<file path="config.mk">
export PLATFORM = ihp-sg13g2
export DESIGN_NAME = wide_add_sequencer
export DESIGN_NICKNAME = d
export VERILOG_FILES = /design/src/rtl/wide_add_sequencer_pkg.sv /design/src/rtl/wide_add_sequencer_cla_slice.sv /design/src/rtl/wide_add_sequencer.sv
export SDC_FILE = /design/constraint.sdc
export NUM_CORES = 1
export LEC_CHECK = 0
export BUFFER_PORTS_ARGS = -buffer_cell sg13g2_buf_2
export CAP_MARGIN = 10
export CORE_UTILIZATION = 56
export CTS_CLUSTER_DIAMETER = 40
export CTS_CLUSTER_SIZE = 4
export DETAILED_ROUTE_END_ITERATION = 7
export PLACE_DENSITY = 0.83
export SETUP_SLACK_MARGIN = 0.5
export SYNTH_ARGS = -nofsm -noshare
export SYNTH_HDL_FRONTEND = slang
export SYNTH_SLANG_ARGS = --single-unit
</file>
<file path="constraint.sdc">
create_clock -name clk -period 2.5 [get_ports clk]
set_clock_uncertainty 0.15 [all_clocks]
set_input_delay 0.125 -clock clk [delete_from_list [all_inputs] [get_ports clk]]
set_output_delay 0.125 -clock clk [all_outputs]
set_load 0.02 [all_outputs]
</file>
<file path="src/rtl/wide_add_sequencer_pkg.sv">
// Shared definitions for the wide add/subtract sequencer: controller state
// encoding and the default slice geometry.
package wide_add_sequencer_pkg;

  typedef enum logic [1:0] {
    ST_IDLE = 2'd0,
    ST_RUN  = 2'd1,
    ST_DONE = 2'd2
  } state_t;

  localparam int DEFAULT_WORD_W    = 16;
  localparam int DEFAULT_NUM_WORDS = 4;

endpackage

</file>
<file path="src/rtl/wide_add_sequencer_cla_slice.sv">
// Combinational WORD_W-bit carry-lookahead adder built from 4-bit P/G groups
// with a second lookahead level across the groups.
module cla_slice #(
  parameter int WORD_W = 16
) (
  input  logic [WORD_W-1:0] a,
  input  logic [WORD_W-1:0] b,
  input  logic              cin,
  output logic [WORD_W-1:0] sum,
  output logic              cout
);

  localparam int NG = WORD_W / 4;

  logic [WORD_W-1:0] p;
  logic [WORD_W-1:0] g;
  logic [WORD_W-1:0] c;
  logic [NG-1:0]     gp;
  logic [NG-1:0]     gg;
  logic [NG:0]       gc;

  assign p = a ^ b;
  assign g = a & b;

  always_comb begin
    gp = '0;
    gg = '0;
    for (int j = 0; j < NG; j++) begin
      gp[j] = &p[4*j +: 4];
      gg[j] = g[4*j+3]
            | (p[4*j+3] & g[4*j+2])
            | (p[4*j+3] & p[4*j+2] & g[4*j+1])
            | (p[4*j+3] & p[4*j+2] & p[4*j+1] & g[4*j]);
    end
  end

  // Each group carry is a flat sum of products over all lower groups and cin.
  always_comb begin : group_carry
    logic term;
    logic prop;
    gc    = '0;
    term  = 1'b0;
    prop  = 1'b0;
    gc[0] = cin;
    for (int j = 0; j < NG; j++) begin
      term = gg[j];
      prop = gp[j];
      for (int k = j - 1; k >= 0; k--) begin
        term = term | (prop & gg[k]);
        prop = prop & gp[k];
      end
      gc[j+1] = term | (prop & cin);
    end
  end

  always_comb begin
    c = '0;
    for (int j = 0; j < NG; j++) begin
      c[4*j]   = gc[j];
      c[4*j+1] = g[4*j] | (p[4*j] & gc[j]);
      c[4*j+2] = g[4*j+1] | (p[4*j+1] & g[4*j])
               | (p[4*j+1] & p[4*j] & gc[j]);
      c[4*j+3] = g[4*j+2] | (p[4*j+2] & g[4*j+1])
               | (p[4*j+2] & p[4*j+1] & g[4*j])
               | (p[4*j+2] & p[4*j+1] & p[4*j] & gc[j]);
    end
  end

  assign sum  = p ^ c;
  assign cout = gc[NG];

endmodule

</file>
<file path="src/rtl/wide_add_sequencer.sv">
// Multi-cycle wide adder/subtractor: one shared CLA slice walks the operand
// words LSB-first, chaining its carry through a register between cycles.
module wide_add_sequencer
  import wide_add_sequencer_pkg::*;
#(
  parameter int WORD_W    = DEFAULT_WORD_W,
  parameter int NUM_WORDS = DEFAULT_NUM_WORDS,
  localparam int OP_W     = WORD_W * NUM_WORDS
) (
  input  logic            clk,
  input  logic            rst_n,
  input  logic            in_valid,
  output logic            in_ready,
  input  logic [OP_W-1:0] in_a,
  input  logic [OP_W-1:0] in_b,
  input  logic            in_cin,
  input  logic            in_sub,
  output logic            out_valid,
  input  logic            out_ready,
  output logic [OP_W-1:0] out_sum,
  output logic            out_cout,
  output logic            out_ovf
);

  localparam int              IDX_W    = (NUM_WORDS > 1) ? $clog2(NUM_WORDS) : 1;
  localparam logic [IDX_W-1:0] LAST_IDX = IDX_W'(NUM_WORDS - 1);

  state_t            state;
  state_t            next_state;
  logic [IDX_W-1:0]  idx;
  logic [OP_W-1:0]   a_reg;
  logic [OP_W-1:0]   b_reg;
  logic              carry;
  logic [OP_W-1:0]   sum_reg;
  logic              cout_reg;
  logic              ovf_reg;
  logic [WORD_W-1:0] slice_a;
  logic [WORD_W-1:0] slice_b;
  logic [WORD_W-1:0] slice_sum;
  logic              slice_cout;

  assign slice_a = a_reg[int'(idx)*WORD_W +: WORD_W];
  assign slice_b = b_reg[int'(idx)*WORD_W +: WORD_W];

  cla_slice #(
    .WORD_W (WORD_W)
  ) u_slice (
    .a    (slice_a),
    .b    (slice_b),
    .cin  (carry),
    .sum  (slice_sum),
    .cout (slice_cout)
  );

  always_ff @(posedge clk or negedge rst_n) begin
    if (!rst_n) state <= ST_IDLE;
    else        state <= next_state;
  end

  always_comb begin
    next_state = state;
    in_ready   = 1'b0;
    out_valid  = 1'b0;
    case (state)
      ST_IDLE: begin
        in_ready = 1'b1;
        if (in_valid) next_state = ST_RUN;
      end
      ST_RUN: begin
        if (idx == LAST_IDX) next_state = ST_DONE;
      end
      ST_DONE: begin
        out_valid = 1'b1;
        if (out_ready) next_state = ST_IDLE;
      end
      default: next_state = ST_IDLE;
    endcase
  end

  // Subtraction is folded in at accept time: B is inverted and the carry seeded with 1.
  always_ff @(posedge clk or negedge rst_n) begin
    if (!rst_n) begin
      idx      <= '0;
      a_reg    <= '0;
      b_reg    <= '0;
      carry    <= 1'b0;
      sum_reg  <= '0;
      cout_reg <= 1'b0;
      ovf_reg  <= 1'b0;
    end else begin
      case (state)
        ST_IDLE: begin
          if (in_valid) begin
            a_reg    <= in_a;
            b_reg    <= in_sub ? ~in_b : in_b;
            carry    <= in_sub | in_cin;
            idx      <= '0;
            sum_reg  <= '0;
            cout_reg <= 1'b0;
            ovf_reg  <= 1'b0;
          end
        end
        ST_RUN: begin
          sum_reg[int'(idx)*WORD_W +: WORD_W] <= slice_sum;
          carry <= slice_cout;
          if (idx == LAST_IDX) begin
            idx      <= '0;
            cout_reg <= slice_cout;
            ovf_reg  <= (slice_a[WORD_W-1] == slice_b[WORD_W-1])
                      & (slice_sum[WORD_W-1] != slice_a[WORD_W-1]);
          end else begin
            idx <= idx + IDX_W'(1);
          end
        end
        default: begin
        end
      endcase
    end
  end

  assign out_sum  = sum_reg;
  assign out_cout = cout_reg;
  assign out_ovf  = ovf_reg;

endmodule

</file>
<file path="ihp-sg13g2_excerpts/config.mk">
# From ihp-sg13g2/config.mk (excerpt)
# A value set with ?= is a default, which the design's own settings replace.
export DONT_USE_CELLS += \
sg13g2_lgcp_1 \
sg13g2_sighold \
sg13g2_slgcp_1 \
sg13g2_dfrbp_2
export IO_PLACER_V ?= Metal2
export IO_PLACER_H ?= Metal3
export CORE_MARGIN ?= 17.5
export PLACE_DENSITY ?= 0.65
export MIN_ROUTING_LAYER    ?= Metal2
export MAX_ROUTING_LAYER    ?= Metal5
</file>
<file path="ihp-sg13g2_excerpts/tech.lef">
# From ihp-sg13g2/lef/sg13g2_tech.lef (excerpt)
LAYER Metal2
  TYPE ROUTING ;
  DIRECTION VERTICAL ;
  PITCH 0.48 ;
  WIDTH 0.20 ;
END Metal2
LAYER Metal3
  TYPE ROUTING ;
  DIRECTION HORIZONTAL ;
  PITCH 0.42 ;
  WIDTH 0.20 ;
END Metal3
LAYER Metal4
  TYPE ROUTING ;
  DIRECTION VERTICAL ;
  PITCH 0.48 ;
  WIDTH 0.20 ;
END Metal4
LAYER Metal5
  TYPE ROUTING ;
  DIRECTION HORIZONTAL ;
  PITCH 0.42 ;
  WIDTH 0.20 ;
END Metal5
# From ihp-sg13g2/lef/sg13g2_stdcell.lef (excerpt)
SITE CoreSite
  CLASS CORE ;
  SIZE 0.48 BY 3.78 ;
END CoreSite
</file>
<file path="ihp-sg13g2_excerpts/setRC.tcl">
# From ihp-sg13g2/setRC.tcl (excerpt)
# kohm/um and pF/um, for estimates until the routed wires are extracted.
set_layer_rc -layer Metal2 -resistance 2.53519E-03 -capacitance 1.69121E-04
set_layer_rc -layer Metal3 -resistance 1.54329E-03 -capacitance 1.82832E-04
set_layer_rc -layer Metal4 -resistance 6.31424E-04 -capacitance 1.66454E-04
set_layer_rc -layer Metal5 -resistance 6.84051E-04 -capacitance 8.57431E-05
set_wire_rc -signal -resistance 2.07259E-03 -capacitance 1.73072E-04
set_wire_rc -clock -resistance 2.48603E-03 -capacitance 1.44812E-04
</file>
<file path="ihp-sg13g2_excerpts/cells.lib">
/* Excerpt of the cell library that the flow read, with its values unchanged. It holds, for a
   selection of cell families, the type with the most total area after synthesis of the first run.
   It also covers part of the worst setup path after layout of the first run. Delay tables are given
   for some arcs of that path, cut to the rows and columns near its slews and loads. Of an arc's
   conditions, only those that set its delay on the path are kept. Further tables are examples, with
   their first few index points only. Everything else is left out. */
/* ihp-sg13g2/lib/sg13g2_stdcell_typ_1p20V_25C.lib */
library (sg13g2_stdcell_typ_1p20V_25C) {
  delay_model : table_lookup;
  capacitive_load_unit (1,pf);
  leakage_power_unit : "1pW";
  time_unit : "1ns";
  voltage_unit : "1V";
  input_threshold_pct_fall : 50;
  input_threshold_pct_rise : 50;
  nom_temperature : 25;
  nom_voltage : 1.2;
  output_threshold_pct_fall : 50;
  output_threshold_pct_rise : 50;
  slew_lower_threshold_pct_fall : 20;
  slew_lower_threshold_pct_rise : 20;
  slew_upper_threshold_pct_fall : 80;
  slew_upper_threshold_pct_rise : 80;
  operating_conditions (sg13g2_stdcell_typ_1p20V_25C) {
    process : 1;
    temperature : 25;
    voltage : 1.2;
  }
  power_lut_template (POWER_7x7ds1) {
    variable_1 : input_transition_time;
    variable_2 : total_output_net_capacitance;
  }
  lu_table_template (TIMING_DELAY_7x7ds1) {
    variable_1 : input_net_transition;
    variable_2 : total_output_net_capacitance;
  }
  power_lut_template (passive_POWER_7x1ds1) {
    variable_1 : input_transition_time;
  }
  cell (sg13g2_a21oi_1) {
    area : 9.072;
    pin (Y) {
      direction : "output";
      function : "!((A1*A2)+B1)";
      max_capacitance : 0.3;
      timing () {
        related_pin : "A1";
        timing_sense : negative_unate;
        timing_type : combinational;
        cell_rise (TIMING_DELAY_7x7ds1) {
          index_1 ("0.0186, 0.0966");
          index_2 ("0.001, 0.0234");
          values ( \
            "0.0469102, 0.178703", \
            "0.0726478, 0.211162" \
          );
        }
      }
    }
    pin (A1) {
      direction : "input";
      capacitance : 0.00301392;
    }
    pin (A2) {
      direction : "input";
      capacitance : 0.00304949;
    }
    pin (B1) {
      direction : "input";
      capacitance : 0.00287829;
    }
  }
  cell (sg13g2_buf_1) {
    area : 7.2576;
    pin (X) {
      direction : "output";
      function : "A";
      max_capacitance : 0.3;
      timing () {
        related_pin : "A";
        timing_sense : positive_unate;
        timing_type : combinational;
        cell_rise (TIMING_DELAY_7x7ds1) {
          index_1 ("0.0186, 0.0966");
          index_2 ("0.001, 0.0234, 0.039");
          values ( \
            "0.0497009, 0.115315, 0.158891", \
            "0.0829743, 0.149228, 0.192875" \
          );
        }
      }
    }
    pin (A) {
      direction : "input";
      capacitance : 0.00226339;
    }
  }
  cell (sg13g2_buf_8) {
    area : 23.5872;
    pin (X) {
      direction : "output";
      function : "A";
      max_capacitance : 2.4;
      timing () {
        related_pin : "A";
        timing_sense : positive_unate;
        timing_type : combinational;
        cell_rise (TIMING_DELAY_7x7ds1) {
          index_1 ("0.0186, 0.0966");
          index_2 ("0.001, 0.1872");
          values ( \
            "0.0558704, 0.128711", \
            "0.0936785, 0.167695" \
          );
        }
      }
    }
    pin (A) {
      direction : "input";
      capacitance : 0.00856578;
    }
  }
  cell (sg13g2_dfrbpq_1) {
    area : 48.9888;
    cell_leakage_power : 510.516;
    pin (Q) {
      direction : "output";
      function : "IQ";
      max_capacitance : 0.3;
    }
    pin (CLK) {
      direction : "input";
      capacitance : 0.00276968;
      internal_power () {
        rise_power (passive_POWER_7x1ds1) {
          index_1 ("0.0186, 0.0966");
          values ( \
            "0.0110468, 0.0106605" \
          );
        }
      }
    }
    pin (D) {
      direction : "input";
      capacitance : 0.00141962;
    }
    pin (RESET_B) {
      direction : "input";
      capacitance : 0.00508666;
    }
    ff (IQ,IQN) {
      clear : "RESET_B'";
      clocked_on : "CLK";
      next_state : "D";
    }
  }
  cell (sg13g2_dfrbpq_2) {
    area : 50.8032;
    pin (Q) {
      direction : "output";
      function : "IQ";
      max_capacitance : 0.6;
      timing () {
        related_pin : "CLK";
        timing_sense : non_unate;
        timing_type : rising_edge;
        cell_rise (TIMING_DELAY_7x7ds1) {
          index_1 ("0.0186, 0.0966");
          index_2 ("0.001, 0.0468");
          values ( \
            "0.167479, 0.239245", \
            "0.205028, 0.276785" \
          );
        }
      }
    }
    pin (CLK) {
      direction : "input";
      capacitance : 0.00277906;
    }
    pin (D) {
      direction : "input";
      capacitance : 0.00142328;
    }
    pin (RESET_B) {
      direction : "input";
      capacitance : 0.00513072;
    }
    ff (IQ,IQN) {
      clear : "RESET_B'";
      clocked_on : "CLK";
      next_state : "D";
    }
  }
  cell (sg13g2_mux4_1) {
    area : 38.1024;
    cell_leakage_power : 464.975;
    pin (X) {
      direction : "output";
      function : "(A0*(!S0*!S1))+(A1*(S0*!S1))+(A2*(!S0*S1))+(A3*(S0*S1))";
      max_capacitance : 0.3;
      timing () {
        related_pin : "S0";
        timing_sense : negative_unate;
        timing_type : combinational;
        when : "(A2 * !A3 * S1)";
        cell_fall (TIMING_DELAY_7x7ds1) {
          index_1 ("0.0186, 0.0966");
          index_2 ("0.001, 0.0234, 0.039");
          values ( \
            "0.194835, 0.275779, 0.316005", \
            "0.234428, 0.315231, 0.355565" \
          );
        }
      }
    }
    pin (A0) {
      direction : "input";
      capacitance : 0.0027824;
    }
    pin (A1) {
      direction : "input";
      capacitance : 0.00275974;
    }
    pin (A2) {
      direction : "input";
      capacitance : 0.00278105;
    }
    pin (A3) {
      direction : "input";
      capacitance : 0.00284281;
    }
    pin (S0) {
      direction : "input";
      capacitance : 0.00824878;
    }
    pin (S1) {
      direction : "input";
      capacitance : 0.00501805;
    }
  }
  cell (sg13g2_o21ai_1) {
    area : 9.072;
    cell_leakage_power : 126.64;
    pin (Y) {
      direction : "output";
      function : "!((A1+A2)*B1)";
      max_capacitance : 0.3;
      timing () {
        related_pin : "A1";
        timing_sense : negative_unate;
        timing_type : combinational;
        cell_rise (TIMING_DELAY_7x7ds1) {
          index_1 ("0.0966, 0.174");
          index_2 ("0.001, 0.0234");
          values ( \
            "0.0953483, 0.256032", \
            "0.113884, 0.283765" \
          );
        }
      }
      internal_power () {
        related_pin : "B1";
        rise_power (POWER_7x7ds1) {
          index_1 ("0.0186, 0.0966, 0.174");
          index_2 ("0.001, 0.0234");
          values ( \
            "0.00172614, 0.00224959", \
            "0.00156982, 0.00200902", \
            "0.00172095, 0.00186158" \
          );
        }
      }
    }
    pin (A1) {
      direction : "input";
      capacitance : 0.00337155;
    }
    pin (A2) {
      direction : "input";
      capacitance : 0.0033406;
    }
    pin (B1) {
      direction : "input";
      capacitance : 0.00320963;
    }
  }
  cell (sg13g2_xnor2_1) {
    area : 14.5152;
    cell_leakage_power : 194.767;
    pin (Y) {
      direction : "output";
      function : "!(A^B)";
      max_capacitance : 0.3;
      timing () {
        related_pin : "A";
        timing_sense : positive_unate;
        timing_type : combinational;
        when : "B";
        cell_fall (TIMING_DELAY_7x7ds1) {
          index_1 ("0.0186, 0.0966, 0.174");
          index_2 ("0.001, 0.0234, 0.039");
          values ( \
            "0.071193, 0.16795, 0.232227", \
            "0.106734, 0.203694, 0.26812", \
            "0.130174, 0.227612, 0.291968" \
          );
        }
      }
    }
    pin (A) {
      direction : "input";
      capacitance : 0.00562179;
    }
    pin (B) {
      direction : "input";
      capacitance : 0.00508831;
    }
  }
}
</file>
Use of the excerpt's cells after synthesis of the first run.
Cells by type: dfrbpq_1 (count 199, area of all instances 9748.8 um2); o21ai_1 (count 139, area of all instances 1261.0 um2); xnor2_1 (count 86, area of all instances 1248.3 um2); mux4_1 (count 32, area of all instances 1219.3 um2); buf_1 (count 58, area of all instances 420.9 um2); a21oi_1 (count 13, area of all instances 117.9 um2); buf_8 (count 2, area of all instances 47.2 um2); types not in the excerpt (22) (count 316, area of all instances 3423.5 um2); all cells (count 845, area of all instances 17486.9 um2).

Worst setup path after layout of the first run, arc by arc. Loads are pin plus wire capacitance. Wire resistance can move a delay away from a plain table lookup.

Kind: reg-to-reg. Launch clock arrival: 0.3754 ns.

Arcs: dfrbpq_2 (pins CLK -> Q, edge in and out rise -> rise, wire delay to the input 0.0000 ns, slew at the input 0.0327 ns, fanout 4, output load 0.0429 pF, cell delay 0.2391 ns, output arrival 0.6145 ns); buf_2 (pins A -> X, edge in and out rise -> rise, wire delay to the input 0.0012 ns, slew at the input 0.0970 ns, fanout 1, output load 0.0182 pF, cell delay 0.1202 ns, output arrival 0.7359 ns); buf_8 (pins A -> X, edge in and out rise -> rise, wire delay to the input 0.0005 ns, slew at the input 0.0493 ns, fanout 6, output load 0.0725 pF, cell delay 0.0980 ns, output arrival 0.8343 ns); mux4_1 (pins S0 -> X, edge in and out rise -> fall, wire delay to the input 0.0016 ns, slew at the input 0.0488 ns, fanout 3, output load 0.0176 pF, cell delay 0.2701 ns, output arrival 1.1060 ns); a221oi_1 (pins A2 -> Y, edge in and out fall -> rise, wire delay to the input 0.0003 ns, slew at the input 0.0851 ns, fanout 1, output load 0.0049 pF, cell delay 0.1790 ns, output arrival 1.2853 ns); buf_2 (pins A -> X, edge in and out rise -> rise, wire delay to the input 0.0000 ns, slew at the input 0.1289 ns, fanout 3, output load 0.0185 pF, cell delay 0.1310 ns, output arrival 1.4164 ns); buf_1 (pins A -> X, edge in and out rise -> rise, wire delay to the input 0.0002 ns, slew at the input 0.0510 ns, fanout 1, output load 0.0133 pF, cell delay 0.0996 ns, output arrival 1.5162 ns); a21oi_2 (pins A2 -> Y, edge in and out rise -> fall, wire delay to the input 0.0003 ns, slew at the input 0.0628 ns, fanout 2, output load 0.0130 pF, cell delay 0.0834 ns, output arrival 1.5998 ns); a221oi_1 (pins B2 -> Y, edge in and out fall -> rise, wire delay to the input 0.0002 ns, slew at the input 0.0694 ns, fanout 1, output load 0.0093 pF, cell delay 0.2004 ns, output arrival 1.8004 ns); o21ai_1 (pins B1 -> Y, edge in and out rise -> fall, wire delay to the input 0.0001 ns, slew at the input 0.1793 ns, fanout 1, output load 0.0058 pF, cell delay 0.0922 ns, output arrival 1.8927 ns); buf_2 (pins A -> X, edge in and out fall -> fall, wire delay to the input 0.0001 ns, slew at the input 0.0755 ns, fanout 5, output load 0.0300 pF, cell delay 0.1264 ns, output arrival 2.0191 ns); buf_1 (pins A -> X, edge in and out fall -> fall, wire delay to the input 0.0011 ns, slew at the input 0.0588 ns, fanout 1, output load 0.0041 pF, cell delay 0.0773 ns, output arrival 2.0975 ns); a21oi_1 (pins A1 -> Y, edge in and out fall -> rise, wire delay to the input 0.0000 ns, slew at the input 0.0238 ns, fanout 1, output load 0.0082 pF, cell delay 0.0911 ns, output arrival 2.1886 ns); a21oi_2 (pins B1 -> Y, edge in and out rise -> fall, wire delay to the input 0.0001 ns, slew at the input 0.1037 ns, fanout 1, output load 0.0077 pF, cell delay 0.0525 ns, output arrival 2.2412 ns); xnor2_1 (pins A -> Y, edge in and out fall -> fall, wire delay to the input 0.0001 ns, slew at the input 0.0525 ns, fanout 4, output load 0.0206 pF, cell delay 0.1714 ns, output arrival 2.4127 ns); o21ai_1 (pins A1 -> Y, edge in and out fall -> rise, wire delay to the input 0.0003 ns, slew at the input 0.1371 ns, fanout 1, output load 0.0027 pF, cell delay 0.1176 ns, output arrival 2.5306 ns).

Arrival: 2.5307 ns. Required time: 2.5881 ns. Slack: 0.0574 ns.

==> results.yml, run 1 <==
detailed_routing:
  drtAntennaViolNets: 0
  vias_per_cell: 6.59
  first_iter_violations: 721
  wl_per_cell_um: 34.3
  firstDrtPassIters: 5
  vias: 8915
  drc: 0
  drt_wl_total_mm: 46.3
sta:
  fmax_mhz: 409
  relSlewSlack_pct: 87.2
  drv_fanout: 1
  setup_viol: 0
  rsz0062_at_grt: "yes"
  fin_crit_sh_pct: 97.7
  final_hold_viol_count: 0
  worstMarginPinSlew_ns: 0.321
  maxSlewViolCount: 0
  fin_crit_ns: 2.44
setup_path:
  r2r_cells: 15
  required_ns: 2.59
  slowest_stage: "mux4_1"
  crit_top_cell: "buf_2"
  crit_path_start_kind: "flip-flop"
  critPathMaxFanout: 6
  critical_path.cell_chain: "buf_2 > buf_8 > mux4_1 > a221oi_1 > buf_2 > buf_1 > a21oi_2 > a221oi_1 > o21ai_1 > buf_2 > buf_1 > a21oi_1 > a21oi_2 > xnor2_1 > o21ai_1"
  cpPeakStageDelay_ns: 0.27
  crit_arrival_ns: 2.53
  crit_path_end_kind: "flip-flop"
  r2r_start: "idx[0]"
  rr_endpoint: "out_sum[30]"
  reg2reg_setup_slack_ns: 0.06
  path_class: "flip-flop to flip-flop"
global_routing:
  overflow: 0
  antenna_found_initial: 0
  grt_pass1_wl_mm: 66.4
  grtUsagemetal4_pct: 1.31
  grt_pass1_vias: 8603
  grt_util_metal3_pct: 18.1
  grt_most_used_layer: "Metal2"
  grt_max_degree: 17
  grt_use_total_pct: 13.1
  metal2_usage_pct: 35.2
layout:
  diodes: 0
  finalNonFillerCells: 1352
  final_cell_mix: "buf_2 (217), dfrbpq_1 (197), buf_1 (147), o21ai_1 (139), dlygate4sd3_1 (137)"
  final_common_cell: "buf_2"
  area_delta_synth_final_pct: 38.0
  post_route_cells_drive_above_1_share_pct: 22.0
  nets: 1480
worst_hold_path:
  hp-start: "in_sub"
  hold_depth: 4
  worstHoldPathType: "input pin to flip-flop"
  hold_end: "b_reg[23]"
clock_tree:
  clock_path_buffers: 3
  clk_pin_slew_ns: 0.03
  cts_buffers: 49
  insertion_delay_ns: 0.38
  cts_tree: "built"
  cts_max_level: 5
  cts.sinks: 199
  ctsRootBufferMaster: "buf_8"
logic_synthesis:
  synth_top_area_share_pct: 55.7
  syn_area_mm2: 0.0175
  ys_types: 29
  synth_seq_area_share_pct: 55.7
  avgSynthCellArea_um2: 20.7
  yosysTopAreaCell: "dfrbpq_1"
  synth_top_cells_by_area: "dfrbpq_1 (56%), o21ai_1 (7.2%), xnor2_1 (7.1%)"
  yosys_warnings: 1
  syn_inst: 845
  synth_seq_cells: 199
  synth_fp_nets: 979
die:
  num_tap_cells: 0
  io_pins: 202
  start_util_pct: 57.1
  fp.dieH_um: 212
  die_w_um: 212
  die_area_mm2: 0.0448
  core_area_mm2: 0.0306
  row_count: 46
outcome:
  violations: "max-fanout violations"
  outcome: "complete, but fails checks"
place:
  dp_hpwl_mm: 29.0
  placedCellCount: 1095
  gp_congestion: 0.550
  portBuffers: 201
run:
  maxCapViolations: 0
[layout make-up]
type | count | area [um^2]
Clock buffer | 50 | 1510
Clock inverter | 7 | 38.1
Fill cell | 1059 | 6500
Inverter | 10 | 54.4
Multi-Input combinational cell | 571 | 7150
Sequential cell | 199 | 9750
Timing Repair Buffer | 515 | 5620
[timing repair]
item | 4_1_cts | 5_1_grt
setup buffers | 40 | 23
resized for setup | 18 | 15
setup endpoints to repair | 45 | 55
pin swaps | 28 | 43
hold buffers | 137 | 0
endpoints found under the hold margin | 137 | 0
[cells in the mapped netlist]
cell and number:
dfrbpq_1 199, o21ai_1 139, nand2_1 114, xnor2_1 86, mux2_1 64, buf_1 58, nand3_1 37, mux4_1 32
nor2_1 14, a21oi_1 13, and2_1 12, inv_1 10, xor2_1 10, a221oi_1 7, a22oi_1 7, a21o_1 6
nand2b_1 6, nor3_1 6, or2_1 5, or3_1 4, and3_1 3, nor2b_1 3, buf_16 2, buf_4 2
buf_8 2, buf_2 1, nand3b_1 1, nor2b_2 1, nor4_1 1
[per-stage QoR]
step	cell area (um^2)	TNS, ns	hold WS, ns	utilization (%)	setup WS, ns
2_1_floorplan	17500	0	0.0720	-	0.430
4_1_cts	23900	0	0.0245	77.9	0.273
5_1_grt	24100	-0.556	0.0558	78.8	-0.0766
6_report	24100	0	0.0757	78.8	0.0574
3_5_place_dp	19600	-0.000630	0.126	64.0	-0.000630
3_3_place_gp	19600	0	0.121	64.0	0.119
[worst max-delay path, delay by kind of cell (launching register included)]
family,cells,cell delay [ns]
compound gates,7,0.81
xor+xnor,1,0.17
buf+inv,6,0.66
flops,1,0.24
mux,1,0.27
[logic make-up after synthesis]
group | count (synthesis) | synth area share (%)
DFF | 199 | 55.7
and+or+nand+nor | 207 | 9.61
AOI/OAI and AO/OA | 172 | 9.34
muxes | 96 | 13.6
xor gates and xnor gates | 96 | 7.97
buffers and inverters | 75 | 3.72
[worst max-delay path by stage]
stage             endpoint  depth (start not counted)   start
6_report       out_sum[30]                         15  idx[0]
5_1_grt        out_sum[31]                         15  idx[0]
4_1_cts        out_sum[43]                         11  idx[0]
3_5_place_dp   out_sum[47]                         11  idx[0]
3_3_place_gp   out_sum[47]                         11  idx[0]
2_1_floorplan  out_sum[31]                         12  idx[0]
[layer usage]
metal,share of wire (%),up-vias,wire length [um]
Metal2,52,4232,23900
Metal1,-,4140,-
Metal3,39,536,18100
Metal5,0.052,-,24
Metal4,9.3,7,4320
Power of run 1 is not shown: default switching activity piles up to over one toggle a cycle in this logic, so the estimate is an artifact.
==> run 2: changes to the inputs <==
--- a/config.mk
+++ b/config.mk
@@ -12,7 +12,7 @@
 export CTS_CLUSTER_SIZE = 4
 export DETAILED_ROUTE_END_ITERATION = 7
 export PLACE_DENSITY = 0.83
-export SETUP_SLACK_MARGIN = 0.5
+export SETUP_SLACK_MARGIN = 0.02
 export SYNTH_ARGS = -nofsm -noshare
 export SYNTH_HDL_FRONTEND = slang
 export SYNTH_SLANG_ARGS = --single-unit
==> run 2 against run 1 <==
Compared with the run above: the run still ends with max-fanout violations unresolved; worst hold slack worse by 0.0096 ns; via count about the same; wire length is 5.2% higher; largest cell class unchanged; highest routed layer unchanged.
==> results.yml, run 2 (same netlist as run 1, synthesis figures left out) <==
sta:
  final_hold_viol_count: 0
  fin_crit_sh_pct: 98.9
  fin_crit_ns: 2.47
  fmax_mhz: 404
  maxSlewViolCount: 0
  relSlewSlack_pct: 84.6
  drv_fanout: 1
  finalWorstSetupSlack_ns: 0.0269
  setup_viol: 0
  worstMarginPinSlew_ns: 0.386
detailed_routing:
  top_layer: "Metal5"
  firstDrtPassIters: 5
  vias_per_cell: 6.79
  routed-wl-metal4_mm: 4.47
  wl_per_cell_um: 37.1
  metal2_length_mm: 24.8
  drc: 0
  first_iter_violations: 892
  drt_wl_total_mm: 48.7
  drtAntennaViolNets: 0
  wl_metal3_mm: 19.4
  vias: 8911
clock_tree:
  cts_max_level: 5
  insertion_delay_ns: 0.38
  clk_pin_slew_ns: 0.03
  cts_tree: "built"
  clock_path_buffers: 3
  cts.sinks: 199
  ctsRootBufferMaster: "buf_8"
  cts_buffers: 49
die:
  die_w_um: 212
  core_area_mm2: 0.0306
  num_tap_cells: 0
  start_util_pct: 57.1
  row_count: 46
  io_pins: 202
  die_area_mm2: 0.0448
  fp.dieH_um: 212
setup_path:
  crit_path_end_kind: "flip-flop"
  required_ns: 2.60
  crit_path_start_kind: "flip-flop"
  path_class: "flip-flop to flip-flop"
  critPathMaxFanout: 8
  crit_arrival_ns: 2.57
place:
  dpl_worst_slack_ns: -0.00148
  portBuffers: 201
  placed_area_mm2: 0.0196
  gp_congestion: 0.557
  placedCellCount: 1094
  dp_hpwl_mm: 29.5
global_routing:
  grt_max_degree: 17
  grt_pass1_wl_mm: 67.3
  overflow: 0
  antenna_found_initial: 0
  grt_pass1_vias: 8571
  grt_use_total_pct: 13.4
layout:
  post_route_cells_drive_above_1_share_pct: 20.8
  nets: 1441
  finalNonFillerCells: 1312
  final_cell_mix: "buf_2 (208), dfrbpq_1 (198), o21ai_1 (139), dlygate4sd3_1 (135), buf_1 (123)"
  area_delta_synth_final_pct: 35.1
  final_cell_area_mm2: 0.0236
  final_common_cell: "buf_2"
  diodes: 0
  utilization_pct: 77.1
worst_hold_path:
  worstHoldPathType: "input pin to async pin"
outcome:
  outcome: "complete, but fails checks"
  violations: "max-fanout violations"
run:
  maxCapViolations: 0
==> run 2: cell types whose count changed in the layout (fill, tap and decap cells not counted), sizes merged <==
| cell | delta |
|---|---|
| buf | -38 |
| dlygate4sd3 | -2 |
==> run 2: path summary, 6_finish.rpt <==
kind | start | endpoint | slack, ns | depth (start not counted)
setup reg to reg | idx[1] | out_sum[15] | 0.03 | 13
setup / recovery | idx[1] | out_sum[15] | 0.03 | 13
hold / removal | rst_n | a_reg[14] | 0.07 | 2
min in group clk | in_sub | b_reg[12] | 0.07 | 4
max in group asynchronous | rst_n | a_reg[29] | 1.52 | 4
hold reg to reg | out_sum[38] | out_sum[38] | 0.13 | 2
==> run 2: metal layers <==
metal / vias up / global-route usage [%]
Metal5: - / 0
Metal1: 4069 / -
Metal2: 4325 / 35.7
Metal4: 9 / 1.43
Metal3: 508 / 18.5
==> run 2: area by class of cell <==
class                      instances  area (um^2)
sequential                       199         9750
clock inverter                     7         38.1
timing repair buffer             476         5170
multi-input combinational        571         7110
fill                            1044         7010
inverter                          10         54.4
clock buffer                      49         1500
==> run 2: what timing repair did <==
action | CTS | global route
setup buffers | 1 | 26
endpoints found under the hold margin | 133 | 0
hold buffers | 135 | 0
resized for setup | 2 | 13
pin swaps | 1 | 14
endpoints found under the setup margin | 9 | 31
==> run 2: critical path, cell delays in order, from the launching register on <==
cell and delay (ns):
dfrbpq_1 0.27, buf_4 0.20, mux4_1 0.21, or2_1 0.15, a221oi_1 0.19, buf_2 0.15
a21oi_1 0.12, a221oi_1 0.20, o21ai_1 0.08, buf_2 0.11, a22oi_1 0.13, or2_1 0.12
xnor2_1 0.16, o21ai_1 0.10
==> run 2: through the flow <==
step / hold WS [ns] / setup TNS, ns
detailed placement: 0.127 / -0.00148
global route: 0.0360 / -1.55
floorplan: 0.0720 / 0
CTS: 0.0193 / 0
global placement: 0.122 / 0
finish: 0.0661 / 0
Power of run 2 is left out for the same reason.
